## src/rtl/clock_pkg.sv

```systemverilog
// Shared definitions for the clock field counters: button FSM states,
// per-field ranges and the default button timing.
package clock_pkg;

  typedef enum logic [1:0] {
    ST_IDLE   = 2'd0,
    ST_HOLD   = 2'd1,
    ST_REPEAT = 2'd2
  } btn_state_e;

  localparam int SEC_MIN_VAL   = 0;
  localparam int SEC_MAX_VAL   = 59;
  localparam int MIN_MIN_VAL   = 0;
  localparam int MIN_MAX_VAL   = 59;
  localparam int HOUR_MIN_VAL  = 0;
  localparam int HOUR_MAX_VAL  = 23;
  localparam int DAY_MIN_VAL   = 1;
  localparam int DAY_MAX_VAL   = 31;
  localparam int MONTH_MIN_VAL = 1;
  localparam int MONTH_MAX_VAL = 12;

  localparam int HOLD_CYCLES_DEF   = 500;
  localparam int REPEAT_CYCLES_DEF = 100;

  // Integer arguments keep the check free of constant unsigned compares when lo is 0.
  function automatic logic in_range(input int v, input int lo, input int hi);
    return (v >= lo) && (v <= hi);
  endfunction

endpackage

```

## src/rtl/bin2bcd_2digit.sv

```systemverilog
// Combinational binary to two-digit BCD split for values below 100.
module bin2bcd_2digit #(
  parameter int WIDTH = 5
) (
  input  logic [WIDTH-1:0] bin_i,
  output logic [3:0]       tens_o,
  output logic [3:0]       ones_o
);

  logic [6:0] bin_ext;

  assign bin_ext = 7'(bin_i);

  // Threshold compare instead of a divider: only ten tens values exist.
  always_comb begin
    tens_o = 4'd0;
    for (int k = 1; k < 10; k++) begin
      if (bin_ext >= 7'(10 * k)) begin
        tens_o = 4'(k);
      end
    end
    ones_o = 4'(bin_ext - 7'(10 * tens_o));
  end

endmodule

```

## src/rtl/time_unit_counter.sv

```systemverilog
// Modulo counter for one clock field: tick-driven count with carry, button
// setting with hold-to-repeat, parallel load and a BCD view of the value.
module time_unit_counter
  import clock_pkg::*;
#(
  parameter int MIN_VAL       = HOUR_MIN_VAL,
  parameter int MAX_VAL       = HOUR_MAX_VAL,
  parameter int WIDTH         = 5,
  parameter int RESET_VAL     = 0,
  parameter int HOLD_CYCLES   = HOLD_CYCLES_DEF,
  parameter int REPEAT_CYCLES = REPEAT_CYCLES_DEF
) (
  input  logic             clk,
  input  logic             rst_n,
  input  logic             tick,
  input  logic             set_up,
  input  logic             set_dn,
  input  logic             load_en,
  input  logic [WIDTH-1:0] load_val,
  output logic [WIDTH-1:0] value,
  output logic             carry,
  output logic             load_err,
  output logic [3:0]       bcd_tens,
  output logic [3:0]       bcd_ones
);

  localparam int TIMER_MAX = (HOLD_CYCLES > REPEAT_CYCLES) ? HOLD_CYCLES : REPEAT_CYCLES;
  localparam int TIMER_W   = $clog2(TIMER_MAX);

  localparam logic [WIDTH-1:0]   MIN_W       = WIDTH'(MIN_VAL);
  localparam logic [WIDTH-1:0]   MAX_W       = WIDTH'(MAX_VAL);
  localparam logic [WIDTH-1:0]   RESET_W     = WIDTH'(RESET_VAL);
  localparam logic [TIMER_W-1:0] HOLD_LOAD   = TIMER_W'(HOLD_CYCLES - 1);
  localparam logic [TIMER_W-1:0] REPEAT_LOAD = TIMER_W'(REPEAT_CYCLES - 1);

  btn_state_e         state_q;
  logic [TIMER_W-1:0] timer_q;
  logic               dir_up_q;

  logic [WIDTH-1:0] value_q, value_d;
  logic             carry_q, carry_d;
  logic             load_err_q, load_err_d;

  logic active;
  logic dir_up;
  logic dir_change;
  logic btn_step;

  // Both buttons pressed together is treated as no button at all.
  assign active     = set_up ^ set_dn;
  assign dir_up     = set_up;
  assign dir_change = (dir_up != dir_up_q);

  always_comb begin
    btn_step = 1'b0;
    case (state_q)
      ST_IDLE:             btn_step = active;
      ST_HOLD, ST_REPEAT:  btn_step = active && (dir_change || (timer_q == '0));
      default:             btn_step = 1'b0;
    endcase
  end

  always_ff @(posedge clk or negedge rst_n) begin
    if (!rst_n) begin
      state_q  <= ST_IDLE;
      timer_q  <= '0;
      dir_up_q <= 1'b0;
    end else begin
      case (state_q)
        ST_IDLE: begin
          if (active) begin
            state_q  <= ST_HOLD;
            timer_q  <= HOLD_LOAD;
            dir_up_q <= dir_up;
          end
        end
        ST_HOLD, ST_REPEAT: begin
          if (!active) begin
            state_q <= ST_IDLE;
            timer_q <= '0;
          end else if (dir_change) begin
            state_q  <= ST_HOLD;
            timer_q  <= HOLD_LOAD;
            dir_up_q <= dir_up;
          end else if (timer_q == '0) begin
            state_q <= ST_REPEAT;
            timer_q <= REPEAT_LOAD;
          end else begin
            timer_q <= timer_q - TIMER_W'(1);
          end
        end
        default: begin
          state_q <= ST_IDLE;
          timer_q <= '0;
        end
      endcase
    end
  end

  // A step or tick that loses to a higher-priority event this cycle is simply lost.
  always_comb begin
    value_d    = value_q;
    carry_d    = 1'b0;
    load_err_d = 1'b0;
    if (load_en) begin
      if (in_range(int'(load_val), MIN_VAL, MAX_VAL)) begin
        value_d = load_val;
      end else begin
        load_err_d = 1'b1;
      end
    end else if (btn_step) begin
      if (dir_up) begin
        value_d = (value_q == MAX_W) ? MIN_W : value_q + WIDTH'(1);
      end else begin
        value_d = (value_q == MIN_W) ? MAX_W : value_q - WIDTH'(1);
      end
    end else if (tick) begin
      if (value_q == MAX_W) begin
        value_d = MIN_W;
        carry_d = 1'b1;
      end else begin
        value_d = value_q + WIDTH'(1);
      end
    end
  end

  always_ff @(posedge clk or negedge rst_n) begin
    if (!rst_n) begin
      value_q    <= RESET_W;
      carry_q    <= 1'b0;
      load_err_q <= 1'b0;
    end else begin
      value_q    <= value_d;
      carry_q    <= carry_d;
      load_err_q <= load_err_d;
    end
  end

  assign value    = value_q;
  assign carry    = carry_q;
  assign load_err = load_err_q;

  bin2bcd_2digit #(
    .WIDTH (WIDTH)
  ) u_bcd (
    .bin_i  (value_q),
    .tens_o (bcd_tens),
    .ones_o (bcd_ones)
  );

endmodule

```

## config.mk

```make
export PLATFORM = ihp-sg13g2
export DESIGN_NAME = time_unit_counter
export DESIGN_NICKNAME = d
export VERILOG_FILES = /design/src/rtl/clock_pkg.sv /design/src/rtl/bin2bcd_2digit.sv /design/src/rtl/time_unit_counter.sv
export SDC_FILE = /design/constraint.sdc
export NUM_CORES = 1
export LEC_CHECK = 0
export BUFFER_PORTS_ARGS = -buffer_cell sg13g2_buf_4
export CAP_MARGIN = 0
export CORE_MARGIN = 22
export CORE_UTILIZATION = 27
export CTS_BUF_LIST = sg13g2_buf_2 sg13g2_buf_4 sg13g2_buf_8
export CTS_CLUSTER_DIAMETER = 120
export CTS_CLUSTER_SIZE = 8
export DETAILED_ROUTE_END_ITERATION = 16
export PLACE_DENSITY = 0.41
export SYNTH_ARGS = -nofsm -noshare
export SYNTH_HDL_FRONTEND = slang
export SYNTH_SLANG_ARGS = --single-unit
```

## constraint.sdc

```tcl
create_clock -name clk -period 4.2 [get_ports clk]
set_input_delay 0.84 -clock clk [delete_from_list [all_inputs] [get_ports clk]]
set_output_delay 0.84 -clock clk [all_outputs]
set_load 0.05 [all_outputs]
```

==> run metrics, run 1 <==
Clock transition at path regs around 0.040 ns; row count 24; DRT Wirelength slightly below 5 mm; Clock Tree Root buf_4; post-synthesis instance total 169; R2R Setup Slk approximately 2.5 ns; Critical Path RT roughly 3.4 ns; setup TNS 0 ns; RSZ-0062 raised after global routing false; I/O Buffers 23; first-pass GRT wire length between 8 and 9 mm; post-synthesis mux area share 3.17%; DRC 0; antenna cell count 0; Distinct cells, synth 31; die width between 100 and 150 um; maximum vdd drop 2060 uV; htree depth 2; Die Height 138 um; Cells after DPL about 190; CP Launch Type flip-flop; largest net degree at the start of global routing 9; Leakage between 300 and 400 nW; final hold slack just over 0.3 ns; Hold WC Path Type flip-flop to flip-flop; gr ovfl total 0; post_cts resized 0; Yosys reg bits 19; Via density between 6 and 7; Max FO, Critical Path 7; Tapcells 0; number of routed nets with antenna violations 0; CTS Buf Count 5; max-fanout violation count 0; worst slew pin tran between 0.3 and 0.4 ns; status finished clean; Worst Path Buf+Inv 3; DR iter-0 viols 63; Critical Setup Path Class flip-flop to output port; Post-CTS Setup Inserts 0; Syn Std Cell Area roughly 2400 um2; initial core utilization between 20% and 30%; crit path time final 1.96 ns; Max Cap Viol 0; XOR/XNOR share of the synthesized area between 4 and 5%; Final nets between 200 and 250; Crit-path slowest cell dfrbpq_1; leading area contributor after synthesis dfrbpq_1; register area share after synthesis roughly 39%; fin cells 198; most frequent cells in the layout 28 x buf_4, 21 x o21ai_1, 19 x dfrbpq_1, 17 x a21oi_1, 15 x nand2_1; CP endpoint kind output port; Slew HR a little under 90%; complex-gate fraction of the synthesized area around a fifth; initial antenna violation count 0; first-pass iteration count of the detailed router 4; final hold vios 0; Ys Warns 1; synth top area cells dfrbpq_1 39%, o21ai_1 7.9%, a21oi_1 6.4%; delay-heaviest family, CP buffers and inverters; Pins Over Slew Limit 0; commonest non-fill, non-tap cell in the layout buf_4; die area 19200 um2; WL per Instance around 25 um; CTS tree built; syn avg cell area 14.2 um2; share of cells above drive strength 1 approximately 17%; Final Setup Violations 0; Skew-Pair Late Insertion Delay between 0.15 and 0.2 ns; post-synthesis simple-gate area fraction between 20 and 25%; top-level I/O count 26; slowest stage delay, CP 0.20 ns; GP Congestion between 0.5 and 0.6; Worst EP arrival between 1 and 1.5 ns; GRT Overall Usage between 3 and 4%; Final HPWL DP 3.88 mm; vias in the first global route between 1000 and 1500; largest family of logic cells by synthesized area simple AND/OR/NAND/NOR gates; CTS Sinks 19; routed vias ~1200; area grow syn2layout 14.6%; hold_buf cts 0; Final period util a little under half; Clock Path Buffers 2; Max Fclk slightly above 500 MHz; CP Cell Sequence buf_1, inv_1, nor2_1, a21oi_1, o21ai_1, buf_4; Pwr per Cell Area around 230 nW/um2; clock skew ~0.0016 ns; core area approximately 8500 um2; post-synth top area share 38.7%
-- metal layers --
layer,GRT usage [%],wire length (um)
Metal2,9.18,2590
Metal3,6.10,2240
Metal4,0,36
Metal5,0,0
-- area by class of cell --
cell class,instances,area (um2)
inverter,8,43.5
sequential,19,931
timing repair buffer,35,421
multi-input combinational,128,1270
fill,574,5780
tie,2,14.5
clock inverter,1,5.44
clock buffer,5,72.6
-- where the power goes --
group          internal [mW]  switching, mW
Combinational         0.0898          0.150
Sequential             0.282         0.0198
Clock                 0.0444         0.0407
Total                  0.416          0.211
-- path summary, 6_finish.rpt --
check	startpoint	endpoint	depth (start not counted)
min	timer_q[7]	timer_q[7]	2
min in group asynchronous	rst_n	load_err	1
min reg2reg	timer_q[7]	timer_q[7]	2
max	value[2]	bcd_ones[1]	6
max in group asynchronous	rst_n	timer_q[3]	2
max reg2reg	timer_q[0]	value[3]	6
-- worst reg2reg max path, delay by kind of cell, from the launching register on --
kind               cells  stage delay (ns)
and+or+nand+nor        2             0.63
DFF                    1             0.22
AOI/OAI and AO/OA      3             0.54
muxes                  1             0.24
-- synthesized netlist by cell type (all sizes together) --
cell type / number
nand4: 1
buf: 13
or4: 1
nor2: 15
o21ai: 21
nand2b: 3
nor2b: 3
nor3: 5
dfrbpq: 19
nand2: 15
xnor2: 4
tielo: 1
mux2: 4
a221oi: 2
nand3: 9
a21o: 7
and2: 4
a21oi: 18
or2: 4
xor2: 3
nand3b: 1
nor4: 6
inv: 8
a22oi: 2
-- registers in the layout, summed over array words and instances (netlist names) --
name and cells:
carry 1, dir_up_q 1, load_err 1, state_q 2, timer_q 9, value 5
-- stage by stage --
step | cell area (um2) | power [mW] | util, % | worst slack, ns
after floorplan | 2410 | 0.474 | - | 2.20
after global placement | 2680 | 0.547 | 31.4 | 2.14
after detailed placement | 2680 | 0.547 | 31.4 | 2.09
after CTS | 2760 | 0.634 | 32.3 | 2.24
after global routing | 2760 | 0.665 | 32.3 | 2.13
final | 2760 | 0.628 | 32.3 | 2.24
-- logic make-up (layout without fill, tap and decap cells) --
group,count (synthesis),count (layout)
muxes,4,4
buffers and inverters,21,49
DFF,19,19
AOI/OAI and AO/OA,50,50
other,1,2
xor gates and xnor gates,7,7
and+or+nand+nor,67,67
Note: power is estimated with default switching activity, not from simulation.
==> run 2, diff against run 1 <==
==> constraint.sdc (replaced) <==
create_clock -name clk -period 1.9 [get_ports clk]
set_input_delay 0.38 -clock clk [delete_from_list [all_inputs] [get_ports clk]]
set_output_delay 0.38 -clock clk [all_outputs]
set_load 0.05 [all_outputs]
==> run 2 against run 1 <==
  * Critical path depth did not move
  * Die area stayed put
  * Utilization is 0.085 points higher
  * Wire length up 2.9%
  * Final area up 0.26%
  * Global-route usage about the same
  * Clock skew hardly changed
  * Sequential power grew 120%
  * Total power rose by 120%
  * Via count increased by 1.8%
==> run metrics, run 2 (synthesized netlist as in run 1, its figures left out) <==
Clock Tree Root buf_4; final hold vios 0 (unchanged); htree depth 2 (unchanged); CTS tree built; Critical path origin value[2]; Leakage 368 nW (-1.5%); worst slew pin tran 0.306 ns (-0.00981 ns); Clock Path Buffers 2 (unchanged); clock skew 0.00140 ns (-0.000158 ns); number of routed nets with antenna violations 0 (unchanged); Final HPWL DP 3.86 mm (-0.51%); Reg2Reg Launch Point timer_q[0]; Max Cap Viol 0 (unchanged); clock share of power 13.8% (+0.2 points); Die Height 138 um (unchanged); number of fill cells in the layout 600 (+4.5%); delay-heaviest family, CP buffers and inverters; CP endpoint kind output port; Final period util about 82%; Clock transition at path regs 0.04 ns (about the same); CP Cell Sequence buf_1, inv_1, nor2_1, a21oi_1, o21ai_1, buf_4; Worst Path Buf+Inv 3 (unchanged); first-pass iteration count of the detailed router 4 (unchanged); Crit-path slowest cell dfrbpq_1; sequential power share 48.3% (+0.2 points); register area 931 um2 (unchanged); area of the multi-input gates 1270 um2 (unchanged); Pins Over Slew Limit 0 (unchanged); Skew-Pair Late Insertion Delay 0.19 ns (about the same); Tapcells 0 (unchanged); I/O Buffers 23 (unchanged); core area 8530 um2 (unchanged); Critical Path RT 1.52 ns (-1.84 ns); commonest non-fill, non-tap cell in the layout buf_4; DRC 0 (unchanged); Slew HR 87.8% (+0.39 points); first-pass GRT wire length 8.20 mm (+0.53%); DRT Wirelength 5.00 mm (+2.9%); Max Fclk about 640 MHz; post_cts resized 0 (unchanged); area grow syn2layout 14.9%; GP Congestion 0.508 (about the same); final setup margin 0.336 ns (-1.91 ns); dpl ws 0.331 ns (-1.76 ns); share of cells above drive strength 1 17.1% (-0.086 points); RSZ-0062 raised after global routing false; status finished clean; GRT Overall Usage 3.76% (+0.026 points); CTS Buf Count 5 (unchanged); Hold WC Path Type flip-flop to flip-flop; Final Setup Violations 0 (unchanged); die width 138 um (unchanged); Max FO, Critical Path 7 (unchanged); WL per Instance 25.1 um (+2.3%); initial antenna violation count 0 (unchanged); combinational power share 37.9% (-0.4 points); Switching Share 34.0% (+0.38 points); largest net degree at the start of global routing 9 (unchanged); Final nets 211 (+0.48%); setup TNS 0 ns (unchanged); Internal 0.921 mW (+120%); max-fanout violation count 0 (unchanged); vias in the first global route 1318 (-0.60%); Critical Setup Path Class flip-flop to output port; maximum vdd drop 2230 uV (+8.7%); CTS Sinks 19 (unchanged); hold_buf cts 0 (unchanged); row count 24 (unchanged); top-level I/O count 26 (unchanged); Pwr per Cell Area 505 nW/um2 (+120%); DR iter-0 viols 78 (+24%); crit path time final roughly 1.6 ns; routed vias 1256 (+1.8%); initial core utilization 28.2% (unchanged); die area 19200 um2 (unchanged); max reg flops 9 (unchanged); top register by number of flip-flops timer_q; Via density 6.31 (+1.3%); Post-CTS Setup Inserts 0 (unchanged); Sw Pwr 0.475 mW (+120%); Worst EP arrival 1.18 ns (+0.06 ns); antenna cell count 0 (unchanged); slowest stage delay, CP 0.24 ns (+0.04 ns); CP Launch Type flip-flop; most frequent cells in the layout 28 x buf_4, 21 x o21ai_1, 19 x dfrbpq_1, 17 x a21oi_1, 15 x nand2_1; Worst Hold Launch timer_q[4]; gr ovfl total 0 (unchanged)
## run 2: power by group through the flow
stage / logic (mW) / clock network (mW) / registers [mW]
after floorplan: 0.346 / 0 / 0.702
after global placement: 0.531 / 0 / 0.681
after detailed placement: 0.531 / 0 / 0.681
after CTS: 0.534 / 0.200 / 0.676
after global routing: 0.575 / 0.219 / 0.682
final: 0.529 / 0.193 / 0.674
## run 2: per-layer routing
layer,global-route usage (%),routed length (um),up-vias
Metal3,5.79,2190,25
Metal5,0,0,-
Metal2,9.72,2730,574
Metal4,0,79,0
Metal1,-,-,657
## run 2: worst paths after layout
path	to	slack [ns]	depth (start not counted)
worst max-delay path	bcd_ones[1]	0.34	6
worst min register to register	timer_q[4]	0.30	2
worst max register to register	value[3]	0.36	6
max in group asynchronous	timer_q[3]	1.21	2
worst min-delay path	timer_q[4]	0.30	2
min in group asynchronous	load_err	0.40	1
## run 2: layout make-up
class / instances / area share (%)
multi-input cells: 128 / 45.9
flip-flops and latches: 19 / 33.7
repair buffers: 36 / 15.5
clock buffers: 5 / 2.63
inverters: 8 / 1.58
tie cells: 2 / 0.525
clock inverters: 1 / 0.197
## run 2: stage by stage
stage	cell area, um2	utilization (%)	hold WS, ns	cells	power, mW
floorplan	2410	-	0.273	170	1.05
global placement	2690	31.5	0.286	193	1.21
detailed placement	2690	31.5	0.291	193	1.21
CTS	2760	32.4	0.304	199	1.41
global route	2760	32.4	0.324	199	1.48
finish	2760	32.4	0.302	199	1.40
## run 2: worst register-to-register path, delay by kind of cell, from the launching register on
| family | cells | stage delay [ns] |
|---|---|---|
| AO/OA/AOI/OAI | 3 | 0.51 |
| flip-flops | 1 | 0.22 |
| multiplexers | 1 | 0.23 |
| AND/OR/NAND/NOR | 2 | 0.46 |
==> run 3, diff against run 2 <==
==> constraint.sdc (replaced) <==
create_clock -name clk -period 1.6 [get_ports clk]
set_input_delay 0.32 -clock clk [delete_from_list [all_inputs] [get_ports clk]]
set_output_delay 0.32 -clock clk [all_outputs]
set_load 0.05 [all_outputs]
==> run 3 against run 2 <==
  * Critical path depth unchanged
  * Clock-buffer cell count unchanged
  * Largest power group unchanged
  * Critical endpoint unchanged
  * Total power increased by 19%
  * Largest cell class unchanged
  * Critical path type unchanged
  * Sequential power increased by 19%
  * Utilization increased by 0.36 points
  * Sequential share of layout area decreased by 0.37 points
==> run metrics, run 3 (synthesized netlist as in run 1, its figures left out) <==
first-pass iteration count of the detailed router 4 (unchanged); Cells after DPL 197 (+2.1%); GRT Overall Usage 3.77% (+0.016 points); RSZ-0062 raised after global routing false; delay-heaviest family, CP buffers and inverters; largest net degree at the start of global routing 9 (unchanged); CP Launch Type flip-flop; die width 138 um (unchanged); max-fanout violation count 0 (unchanged); share of cells above drive strength 1 17.2% (+0.16 points); area grow syn2layout 16.1%; total power 1.66 mW (+19%); routed vias 1281 (+2.0%); Max Used Layer Metal4; crit path time final between 1 and 1.5 ns; commonest non-fill, non-tap cell in the layout buf_4; Metal3 routed WL 2.22 mm (+1.4%); Critical Setup Path Class flip-flop to output port; most frequent cells in the layout 28 x buf_4, 21 x o21ai_1, 19 x dfrbpq_1, 17 x a21oi_1, 16 x buf_1; die area 19200 um2 (unchanged); post_cts resized 0 (unchanged); CP endpoint kind output port; CTS tree built; first-pass GRT wire length 8.15 mm (-0.61%); WL per Instance 24.7 um (-1.7%); Max Fclk between 600 and 700 MHz; Post-CTS Setup Inserts 0 (unchanged); Final nets 215 (+1.9%); CTS Sinks 19 (unchanged); core area 8530 um2 (unchanged); number of routed nets with antenna violations 0 (unchanged); Worst Path Buf+Inv 3 (unchanged); Pins Over Slew Limit 0 (unchanged); row count 24 (unchanged); Via density 6.31 (about the same); Slew HR 87.9% (+0.10 points); DRC 0 (unchanged); Final period util between 90% and 100%; setup TNS 0 ns (unchanged); max reg flops 9 (unchanged); GP Congestion 0.511 (+0.69%); top register by number of flip-flops timer_q; Skew-Pair Late Insertion Delay 0.19 ns (about the same); post-route Metal2 wirelength 2.73 mm (unchanged); Crit-path slowest cell dfrbpq_1; htree depth 2 (unchanged); worst slew pin tran 0.304 ns (-0.00255 ns); final hold vios 0 (unchanged); Final Setup Violations 0 (unchanged); maximum vdd drop 2060 uV (-7.9%); Routed Metal4 length 60 um (-24%); Max Cap Viol 0 (unchanged); hold_buf cts 0 (unchanged); initial core utilization 28.2% (unchanged); fin cells 203 (+2.0%); DRT Wirelength 5.01 mm (+0.24%); Critical Path RT 1.28 ns (-0.24 ns); CTS Buf Count 5 (unchanged); gr ovfl total 0 (unchanged); Worst EP arrival 1.13 ns (-0.05 ns); Clock Tree Root buf_4; top-level I/O count 26 (unchanged); DR iter-0 viols 118 (+51%); vias in the first global route 1285 (-2.5%); Final HPWL DP 3.93 mm (+1.8%); clock skew 0.00584 ns (+0.00444 ns); Die Height 138 um (unchanged); Clock transition at path regs 0.04 ns (about the same); Hold WC Path Type primary input to flip-flop; fin util 32.7% (+0.36 points); Pwr per Cell Area 596 nW/um2 (+18%); initial antenna violation count 0 (unchanged); antenna cell count 0 (unchanged); Tapcells 0 (unchanged); Leakage 370 nW (+0.35%); CP Cell Sequence buf_1, inv_1, nor2_1, a21oi_1, o21ai_1, buf_4; Clock Path Buffers 2 (unchanged); slowest stage delay, CP 0.22 ns (-0.02 ns); I/O Buffers 23 (unchanged); status finished clean; Max FO, Critical Path 5 (-2)
run 3: path summary, 6_finish.rpt:
kind | start | endpoint | slack [ns] | cells after the start
min in group asynchronous | rst_n | load_err | 0.33 | 1
max in group asynchronous | rst_n | timer_q[3] | 0.98 | 2
worst max-delay path | value[2] | bcd_ones[1] | 0.15 | 6
worst min-delay path | load_en | carry | 0.31 | 2
worst min register to register | timer_q[4] | timer_q[4] | 0.31 | 2
worst max register to register | timer_q[0] | value[3] | 0.19 | 6
run 3: layout make-up:
type | instances | area (um2)
clock inverter | 1 | 5.44
multi-input combinational | 128 | 1270
tie | 2 | 14.5
clock buffer | 5 | 72.6
timing repair buffer | 40 | 459
inverter | 8 | 43.5
fill | 579 | 5740
sequential | 19 | 931
run 3: routing by layer:
layer   global-route usage (%)  vias to the layer above
Metal4                       0                        0
Metal3                    5.83                       22
Metal5                       0                        -
Metal2                    9.74                      592
Metal1                       -                      667
run 3: stage by stage:
stage               cell area (um2)  hold slack (ns)  setup WS (ns)
floorplan                      2410            0.273          0.119
global placement               2720            0.293          0.136
detailed placement             2720            0.301          0.114
CTS                            2790            0.305          0.141
global route                   2790            0.300         0.0660
finish                         2790            0.308          0.152
run 3: report_power, final:
group          switching [mW]  total [mW]  internal, mW
combinational           0.390       0.631         0.241
sequential             0.0619       0.802         0.740
clock                   0.114       0.232         0.117
total                   0.566        1.66          1.10
